**src/rtl/demux_3_8_reg_pkg.sv**
```systemverilog
// Shared processor package: demux widths, FSM state encoding and the
// latched sweep context. Also used by the priority encoder, which is shared
// with the load/store-multiple sequencing logic.
package demux_3_8_reg_pkg;

    localparam int unsigned NUM_OUT = 8;   // number of destination registers
    localparam int unsigned DATA_W  = 3;   // width of each destination value
    localparam int unsigned IDX_W   = 3;   // width of a destination index

    typedef enum logic {
        ST_IDLE  = 1'b0,
        ST_SWEEP = 1'b1
    } state_e;

    typedef logic [DATA_W-1:0]  data_t;
    typedef logic [NUM_OUT-1:0] mask_t;

    // Payload captured when a sweep is accepted; the sweep runs from this
    // copy, so later changes on inp/mask have no effect on it.
    typedef struct packed {
        mask_t mask;
        data_t data;
    } sweep_ctx_t;

endpackage

```
**src/rtl/demux_3_8_reg_pri_enc.sv**
```systemverilog
// pri_enc_8_3: lowest-set-bit priority encoder (combinational).
// Ports:
//   i_req     - request vector, bit 0 has the highest priority
//   o_idx_c   - index of the lowest set bit (0 when no bit is set)
//   o_vld_c   - high when any bit of i_req is set
module pri_enc_8_3
    import demux_3_8_reg_pkg::*;
(
    input  logic [NUM_OUT-1:0] i_req,
    output logic [IDX_W-1:0]   o_idx_c,
    output logic               o_vld_c
);

    // Scan from the top down so the last hit, the lowest index, wins.
    always_comb begin
        o_idx_c = '0;
        o_vld_c = |i_req;
        for (int i = int'(NUM_OUT) - 1; i >= 0; i--) begin
            if (i_req[i]) begin
                o_idx_c = IDX_W'(i);
            end
        end
    end

endmodule

```
**src/rtl/demux_3_8_reg.sv**
```systemverilog
// demux_3_8_reg: registered 1-to-8 demultiplexer with a masked sweep mode.
// A single write (wr) stores inp into out<sel>. A sweep (bcast) latches inp
// and mask, then writes the latched value into one masked destination per
// cycle, lowest index first, pulsing done when the last one is written.
// Ports:
//   clk         - clock, all state updates on the rising edge
//   reset       - synchronous active-high reset
//   inp         - data to distribute
//   sel         - destination index for a single write
//   wr          - single-write request (IDLE only)
//   bcast       - sweep request (IDLE only, wins over wr)
//   mask        - sweep destination set, bit i selects out<i>
//   out0..out7  - registered destination values
//   vld         - bit i set once out<i> has been written (cleared by reset)
//   busy        - high while a sweep is in progress
//   done        - one-cycle pulse when a sweep completes
module demux_3_8_reg
    import demux_3_8_reg_pkg::*;
(
    input  logic               clk,
    input  logic               reset,
    input  logic [DATA_W-1:0]  inp,
    input  logic [IDX_W-1:0]   sel,
    input  logic               wr,
    input  logic               bcast,
    input  logic [NUM_OUT-1:0] mask,
    output logic [DATA_W-1:0]  out0,
    output logic [DATA_W-1:0]  out1,
    output logic [DATA_W-1:0]  out2,
    output logic [DATA_W-1:0]  out3,
    output logic [DATA_W-1:0]  out4,
    output logic [DATA_W-1:0]  out5,
    output logic [DATA_W-1:0]  out6,
    output logic [DATA_W-1:0]  out7,
    output logic [NUM_OUT-1:0] vld,
    output logic               busy,
    output logic               done
);

    state_e                          r_state;
    state_e                          w_state_nxt;
    sweep_ctx_t                      r_ctx;
    sweep_ctx_t                      w_ctx_nxt;
    logic [NUM_OUT-1:0][DATA_W-1:0]  r_out;
    logic [NUM_OUT-1:0][DATA_W-1:0]  w_out_nxt;
    mask_t                           r_vld;
    mask_t                           w_vld_nxt;
    logic                            r_busy;
    logic                            w_busy_nxt;
    logic                            r_done;
    logic                            w_done_nxt;

    logic [IDX_W-1:0]                w_idx;
    logic                            w_idx_vld;
    mask_t                           w_mask_rem;

    // Next destination of the sweep: lowest bit still set in the latched mask.
    pri_enc_8_3 u_pri_enc (
        .i_req   (r_ctx.mask),
        .o_idx_c (w_idx),
        .o_vld_c (w_idx_vld)
    );

    // Mask left after this cycle's sweep write.
    assign w_mask_rem = r_ctx.mask & ~(mask_t'(1) << w_idx);

    // State and output registers.
    always_ff @(posedge clk) begin
        if (reset) begin
            r_state <= ST_IDLE;
            r_ctx   <= '0;
            r_out   <= '0;
            r_vld   <= '0;
            r_busy  <= 1'b0;
            r_done  <= 1'b0;
        end else begin
            r_state <= w_state_nxt;
            r_ctx   <= w_ctx_nxt;
            r_out   <= w_out_nxt;
            r_vld   <= w_vld_nxt;
            r_busy  <= w_busy_nxt;
            r_done  <= w_done_nxt;
        end
    end

    // Next-state and next-output logic.
    always_comb begin
        w_state_nxt = r_state;
        w_ctx_nxt   = r_ctx;
        w_out_nxt   = r_out;
        w_vld_nxt   = r_vld;
        w_done_nxt  = 1'b0;

        case (r_state)
            ST_IDLE: begin
                if (bcast) begin
                    // Sweep has priority; a simultaneous single write is dropped.
                    w_ctx_nxt.mask = mask;
                    w_ctx_nxt.data = inp;
                    if (|mask) begin
                        w_state_nxt = ST_SWEEP;
                    end else begin
                        // Empty sweep: nothing to write, complete at once.
                        w_done_nxt = 1'b1;
                    end
                end else if (wr) begin
                    w_out_nxt[sel] = inp;
                    w_vld_nxt[sel] = 1'b1;
                end
            end

            ST_SWEEP: begin
                if (w_idx_vld) begin
                    w_out_nxt[w_idx] = r_ctx.data;
                    w_vld_nxt[w_idx] = 1'b1;
                    w_ctx_nxt.mask   = w_mask_rem;
                    if (w_mask_rem == '0) begin
                        w_state_nxt = ST_IDLE;
                        w_done_nxt  = 1'b1;
                    end
                end else begin
                    // Unreachable with a non-empty mask on entry; recover.
                    w_state_nxt = ST_IDLE;
                end
            end

            default: begin
                w_state_nxt = ST_IDLE;
            end
        endcase

        w_busy_nxt = (w_state_nxt == ST_SWEEP);
    end

    assign out0 = r_out[0];
    assign out1 = r_out[1];
    assign out2 = r_out[2];
    assign out3 = r_out[3];
    assign out4 = r_out[4];
    assign out5 = r_out[5];
    assign out6 = r_out[6];
    assign out7 = r_out[7];
    assign vld  = r_vld;
    assign busy = r_busy;
    assign done = r_done;

endmodule

```
**config.mk**
```make
export PLATFORM = ihp-sg13g2
export DESIGN_NAME = demux_3_8_reg
export DESIGN_NICKNAME = d
export VERILOG_FILES = /design/src/rtl/demux_3_8_reg_pkg.sv /design/src/rtl/demux_3_8_reg_pri_enc.sv /design/src/rtl/demux_3_8_reg.sv
export SDC_FILE = /design/constraint.sdc
export NUM_CORES = 1
export LEC_CHECK = 0
export BUFFER_PORTS_ARGS = -buffer_cell sg13g2_buf_2
export CORE_ASPECT_RATIO = 0.8
export CORE_MARGIN = 24
export CORE_UTILIZATION = 50
export DETAILED_ROUTE_END_ITERATION = 12
export MAX_ROUTING_LAYER = Metal4
export PLACE_DENSITY = 0.74
export REMOVE_ABC_BUFFERS = 1
export SYNTH_ARGS = -nofsm -noshare
export SYNTH_HDL_FRONTEND = slang
export SYNTH_HIERARCHICAL = 1
export SYNTH_SLANG_ARGS = --single-unit
```
**constraint.sdc**
```tcl
create_clock -name clk -period 1.5 [get_ports clk]
set_input_delay 0.075 -clock clk [delete_from_list [all_inputs] [get_ports clk]]
set_output_delay 0.075 -clock clk [all_outputs]
set_load 0.005 [all_outputs]
```
==> impl_metrics.json, run 1 <==
{
  "status": "finished clean",
  "yosys-top-cells-area": "dfrbpq_1 (46%), a21oi_1 (7.6%), a22oi_1 (5.7%)",
  "whs_ns": 0.0234,
  "gr-usage-all-layers_pct": 8.83,
  "place.gp.congestion": 0.588,
  "cpMaxStageDelayCell": "dfrbpq_1",
  "fanout_violations": 0,
  "cp-end-kind": "register",
  "post-route-util_pct": 63.5,
  "min_to": "r_ctx[3]",
  "grt_pass1_wl_mm": 15.0,
  "rr_startpoint": "r_ctx[3]",
  "tap_cells": 0,
  "hold_viol_final": 0,
  "grt_max_degree": 9,
  "core_area_mm2": 0.00906,
  "skew_ns": 0.00431,
  "antenna_cells": 0,
  "hold_depth": 3,
  "setup_violations": 0,
  "cts_sinks": 45,
  "synth.ff_latch_count": 45,
  "reg2reg_slack_ns": 0.08,
  "num_vias": 2391,
  "critPathLaunchType": "register",
  "ios": 52,
  "clock_latency_ns": 0.24,
  "period_needed_ns": 1.42,
  "slew_headroom_pct": 90.8,
  "wirelength_mm": 9.71,
  "power_density_mw_per_mm2": 450,
  "hpwl_mm": 7.76,
  "htreeDepth": 3,
  "vdd_ir_drop_max_mv": 6.92,
  "drive_above_1_share_pct": 21.9,
  "start_util_pct": 52.6,
  "cp.required_ns": 1.62,
  "syn_area_per_cell_um2": 15.5,
  "syn_area_mm2": 0.00477,
  "arrival_ns": 1.54,
  "detail_route.wl_per_cell_um": 22.4,
  "synth_top_cell_area_share_pct": 46.2,
  "hp-class": "in -> reg",
  "drt_first_iter_violations": 127,
  "cts_root_buf": "buf_4",
  "die_area_mm2": 0.0213,
  "min_period_over_period_pct": 95.0,
  "reg2reg_to": "out2[1]",
  "die_w_um": 157,
  "antenna_found_initial": 0,
  "worstRegToRegCells": 9,
  "cts_buffers": 9,
  "drv_slew": 0,
  "p_leak_nw": 227,
  "overflow": 0,
  "max_freq_mhz": 702,
  "num_rows": 22,
  "min-delay-start": "mask[0]",
  "fillers": 505,
  "ant_nets": 0,
  "yosysWarnings": 4,
  "cap_violations": 0,
  "worst_pin_slew_ns": 0.230,
  "cts_tree": "built",
  "io_buffers": 51,
  "dr.pass1.iters": 4,
  "die_h_um": 135,
  "final_common_cell": "buf_2",
  "grt_pass1_vias": 2498,
  "total_power_mw": 2.59,
  "path_class": "reg -> reg",
  "final_nets": 450,
  "synth_top_cell_by_area": "dfrbpq_1",
  "viasPerCell": 5.52,
  "drcViolationCount": 0,
  "final_cell_mix": "buf_2 (55), tiehi (45), dfrbpq_1 (42)",
  "area_delta_synth_final_pct": 20.7,
  "path_clk_slew_ns": 0.05,
  "cp_slowest_stage_delay_ns": 0.23,
  "cts_buffer_depth": 2,
  "ys_seq_area_share_pct": 46.2,
  "synth.distinct_cells": 30,
  "worst-path-max-fanout": 6,
  "synthCells": 307,
  "crit_chain": "or2_1, nor2b_2, nor2b_1, buf_1, or2_2, nor2_2, o21ai_1, nand2_1, a21oi_1"
}
[metrics by stage]
stage / cells / area, µm² / setup slack, ns / setup TNS (ns)
after global placement: 412 / 5480 / 0.120 / 0
after global routing: 433 / 5760 / -0.0197 / -0.0398
after floorplan: 330 / 4790 / 0.154 / 0
after CTS: 425 / 5650 / 0.0693 / 0
final: 433 / 5760 / 0.0752 / 0
after detailed placement: 412 / 5480 / 0.0912 / 0
[cell type report]
cell class / count / area (µm²) / area share [%]
sequential: 45 / 2210 / 38.4
clock buffer: 9 / 131 / 2.27
inverter: 11 / 59.9 / 1.04
tie: 45 / 327 / 5.67
clock inverter: 3 / 16.3 / 0.284
timing repair buffer: 91 / 806 / 14.0
multi-input combinational: 229 / 2210 / 38.3
[worst max-delay path, delay by kind of cell (launching register included)]
family | cells | cell delay (ns)
AOI/OAI and AO/OA | 2 | 0.29
and+or+nand+nor | 6 | 0.65
buffers and inverters | 1 | 0.13
DFF | 1 | 0.23
[power breakdown]
| part | total (mW) | switching, mW | internal [mW] |
|---|---|---|---|
| Clock | 0.499 | 0.273 | 0.226 |
| Sequential | 1.71 | 0.0280 | 1.68 |
| Combinational | 0.383 | 0.223 | 0.160 |
[how the worst max path moves through the flow]
stage / start / endpoint / slack [ns] / depth (start not counted)
after global routing: r_ctx[3] / out0[0] / -0.02 / 9
final: r_ctx[3] / out2[1] / 0.08 / 9
after floorplan: r_ctx[5] / busy / 0.15 / 8
after global placement: r_ctx[5] / out3[0] / 0.12 / 9
after CTS: r_ctx[6] / out3[0] / 0.07 / 9
after detailed placement: r_ctx[6] / out3[0] / 0.09 / 9
[cells in the mapped netlist]
library cell,n
nand2b_1,7
nor2_1,24
a221oi_1,4
a21oi_2,1
nor2b_2,3
or2_1,25
a21oi_1,40
tiehi,1
a22oi_1,25
inv_1,11
buf_8,6
or2_2,1
nor4_2,3
nor2_2,9
mux2_1,3
nor3_1,1
and2_1,1
nand3_1,2
nor4_1,3
buf_16,1
nor3_2,4
nand2b_2,4
nor2b_1,10
nand3b_1,1
buf_1,10
buf_2,4
nand2_1,34
nand2_2,2
o21ai_1,22
dfrbpq_1,45
[sequential cells by signal (all words and copies together), names as in the netlist, 3 cells and up]
name / count
out3: 3
out0: 3
out4: 3
out1: 3
out2: 3
out7: 3
vld: 8
out5: 3
out6: 3
r_ctx: 11
[metal layers]
| metal | vias to the layer above | wire [µm] | global-route usage [%] |
|---|---|---|---|
| Metal2 | 1045 | 4940 | 15.2 |
| Metal4 | 0 | 347 | 0.0870 |
| Metal5 | - | 0 | - |
| Metal1 | 1291 | - | - |
| Metal3 | 55 | 4420 | 10.7 |
[logic make-up after synthesis]
group / share of synthesized area [%]
AOI/OAI and AO/OA: 19.0
DFF: 46.2
and+or+nand+nor: 26.0
buffers and inverters: 7.46
other: 0.152
muxes: 1.14
[repair_timing]
action,CTS,global route
setup endpoints to repair,0,11
resized for setup,0,5
setup buffers,0,4
endpoints found under the hold margin,5,4
hold buffers,1,4
No activity file was read; power rests on OpenSTA's default activity.
==> run 2, diff against run 1 <==
--- a/config.mk
+++ b/config.mk
@@ -5,13 +5,13 @@
 export SDC_FILE = /design/constraint.sdc
 export NUM_CORES = 1
 export LEC_CHECK = 0
-export BUFFER_PORTS_ARGS = -buffer_cell sg13g2_buf_2
 export CORE_ASPECT_RATIO = 0.8
 export CORE_MARGIN = 24
 export CORE_UTILIZATION = 50
 export DETAILED_ROUTE_END_ITERATION = 12
+export DONT_BUFFER_PORTS = 1
 export MAX_ROUTING_LAYER = Metal4
-export PLACE_DENSITY = 0.74
+export PLACE_DENSITY = 0.67
 export REMOVE_ABC_BUFFERS = 1
 export SYNTH_ARGS = -nofsm -noshare
 export SYNTH_HDL_FRONTEND = slang
==> impl_metrics.json, run 2 (same netlist as run 1, synthesis figures left out) <==
{
  "finalNonFillerCells": 374,
  "gr-usage-all-layers_pct": 8.52,
  "p_leak_nw": 258,
  "wirelength_mm": 9.56,
  "dr.pass1.iters": 4,
  "cpMaxStageDelayCell": "dfrbpq_1",
  "cap_violations": 0,
  "core_area_mm2": 0.00906,
  "overflow": 0,
  "drcViolationCount": 0,
  "worst_pin_slew_ns": 0.245,
  "cp-end-kind": "register",
  "num_rows": 22,
  "violations": "negative hold slack",
  "cts_buffers": 9,
  "final_nets": 391,
  "path_class": "reg -> reg",
  "die_h_um": 135,
  "grt_pass1_wl_mm": 14.6,
  "cts_buffer_depth": 2,
  "status": "finished with violations",
  "placed_area_mm2": 0.00498,
  "vdd_ir_drop_max_mv": 8.28,
  "design_area_mm2": 0.00524,
  "final_cell_mix": "tiehi (45), dfrbpq_1 (44), a21oi_1 (39)",
  "cp_slowest_stage_delay_ns": 0.24,
  "largest_reg_flops": 11,
  "path_clk_slew_ns": 0.05,
  "io_buffers": 0,
  "max_freq_mhz": 717,
  "regMostFlops": "r_ctx",
  "hpwl_mm": 7.41,
  "antenna_cells": 0,
  "ant_nets": 0,
  "slew_headroom_pct": 90.2,
  "die_w_um": 157,
  "reg2reg_slack_ns": 0.10,
  "drt_first_iter_violations": 128,
  "fanout_violations": 0,
  "viasPerCell": 5.95,
  "critPathLaunchType": "register",
  "endpoint": "busy",
  "die_area_mm2": 0.0213,
  "reg2reg_to": "busy",
  "arrival_ns": 1.51,
  "cts_hold_buf": 3,
  "area_delta_synth_final_pct": 9.81,
  "cts_root_buf": "buf_4",
  "worstRegToRegCells": 9,
  "dp_cells": 353,
  "drive_above_1_share_pct": 12.8,
  "critPathLaunch": "r_ctx[6]",
  "grt_pass1_vias": 2290,
  "rr_startpoint": "r_ctx[6]",
  "place.gp.congestion": 0.572,
  "crit_chain": "nor2_2, nor2b_2, nor2b_2, buf_1, nor2b_1, a221oi_1, nor4_2, o21ai_1, nor2b_1",
  "detail_route.wl_per_cell_um": 25.6,
  "min_period_over_period_pct": 93.0,
  "num_vias": 2225,
  "grt_max_degree": 46,
  "start_util_pct": 52.6,
  "final_common_cell": "tiehi",
  "hold_viol_final": 42,
  "worst-path-max-fanout": 5,
  "setup_violations": 0,
  "htreeDepth": 3,
  "cts_sinks": 45,
  "cp.required_ns": 1.62,
  "hp-class": "in -> reg",
  "power_density_mw_per_mm2": 484,
  "period_needed_ns": 1.40,
  "drv_slew": 0,
  "clock_latency_ns": 0.23,
  "antenna_found_initial": 0,
  "cts_tree": "built",
  "fillers": 502,
  "whs_ns": -0.102,
  "ios": 52,
  "skew_ns": 0.00783,
  "tap_cells": 0
}
-- run 2: metal layers --
layer	part of all wire [%]	wire, µm	track usage (%)	vias up
Metal1	-	-	-	1175
Metal2	51	4910	15.2	1002
Metal3	45	4340	9.93	48
Metal4	3.3	314	0	0
Metal5	0	0	-	-
-- run 2: what timing repair did --
action,CTS,global route
setup endpoints to repair,0,32
endpoints found under the hold margin,45,42
gates resized for setup,0,7
setup buffers,0,6
-- run 2: how the worst min path moves through the flow --
stage,start,to,depth (start not counted)
finish,reset,out7[2],1
global route,reset,out0[0],1
CTS,reset,vld[2],1
detailed placement,reset,vld[2],1
global placement,reset,vld[2],1
floorplan,reset,done,1
-- run 2: through the flow --
stage                      TNS, ns  util (%)  total power [mW]  setup slack (ns)
after global routing      -0.00285      57.8              2.64          -0.00285
after floorplan                  0         -              1.94             0.154
after global placement           0      54.9              2.04            0.0447
final                            0      57.8              2.54             0.105
after detailed placement         0      54.9              2.04            0.0478
after CTS                        0      57.1              2.54            0.0188
-- run 2: area by class of cell --
| class | instances | area (µm²) | share of cell area (%) |
|---|---|---|---|
| sequential | 45 | 2210 | 42.1 |
| clock buffer | 9 | 131 | 2.49 |
| multi-input combinational | 229 | 2220 | 42.4 |
| tie | 45 | 327 | 6.23 |
| clock inverter | 3 | 16.3 | 0.312 |
| timing repair buffer | 32 | 278 | 5.30 |
| inverter | 11 | 59.9 | 1.14 |
-- run 2: where the power goes --
part	total (mW)	internal, mW	switching (mW)
Sequential	1.71	1.68	0.0301
Clock	0.492	0.227	0.265
Combinational	0.338	0.143	0.195
Total	2.54	2.05	0.490
-- run 2: worst max-delay path, delay by kind of cell, from the launching register on --
kind / cells / cell delay [ns]
simple gates: 6 / 0.71
buf+inv: 1 / 0.13
compound gates: 2 / 0.19
flops: 1 / 0.24
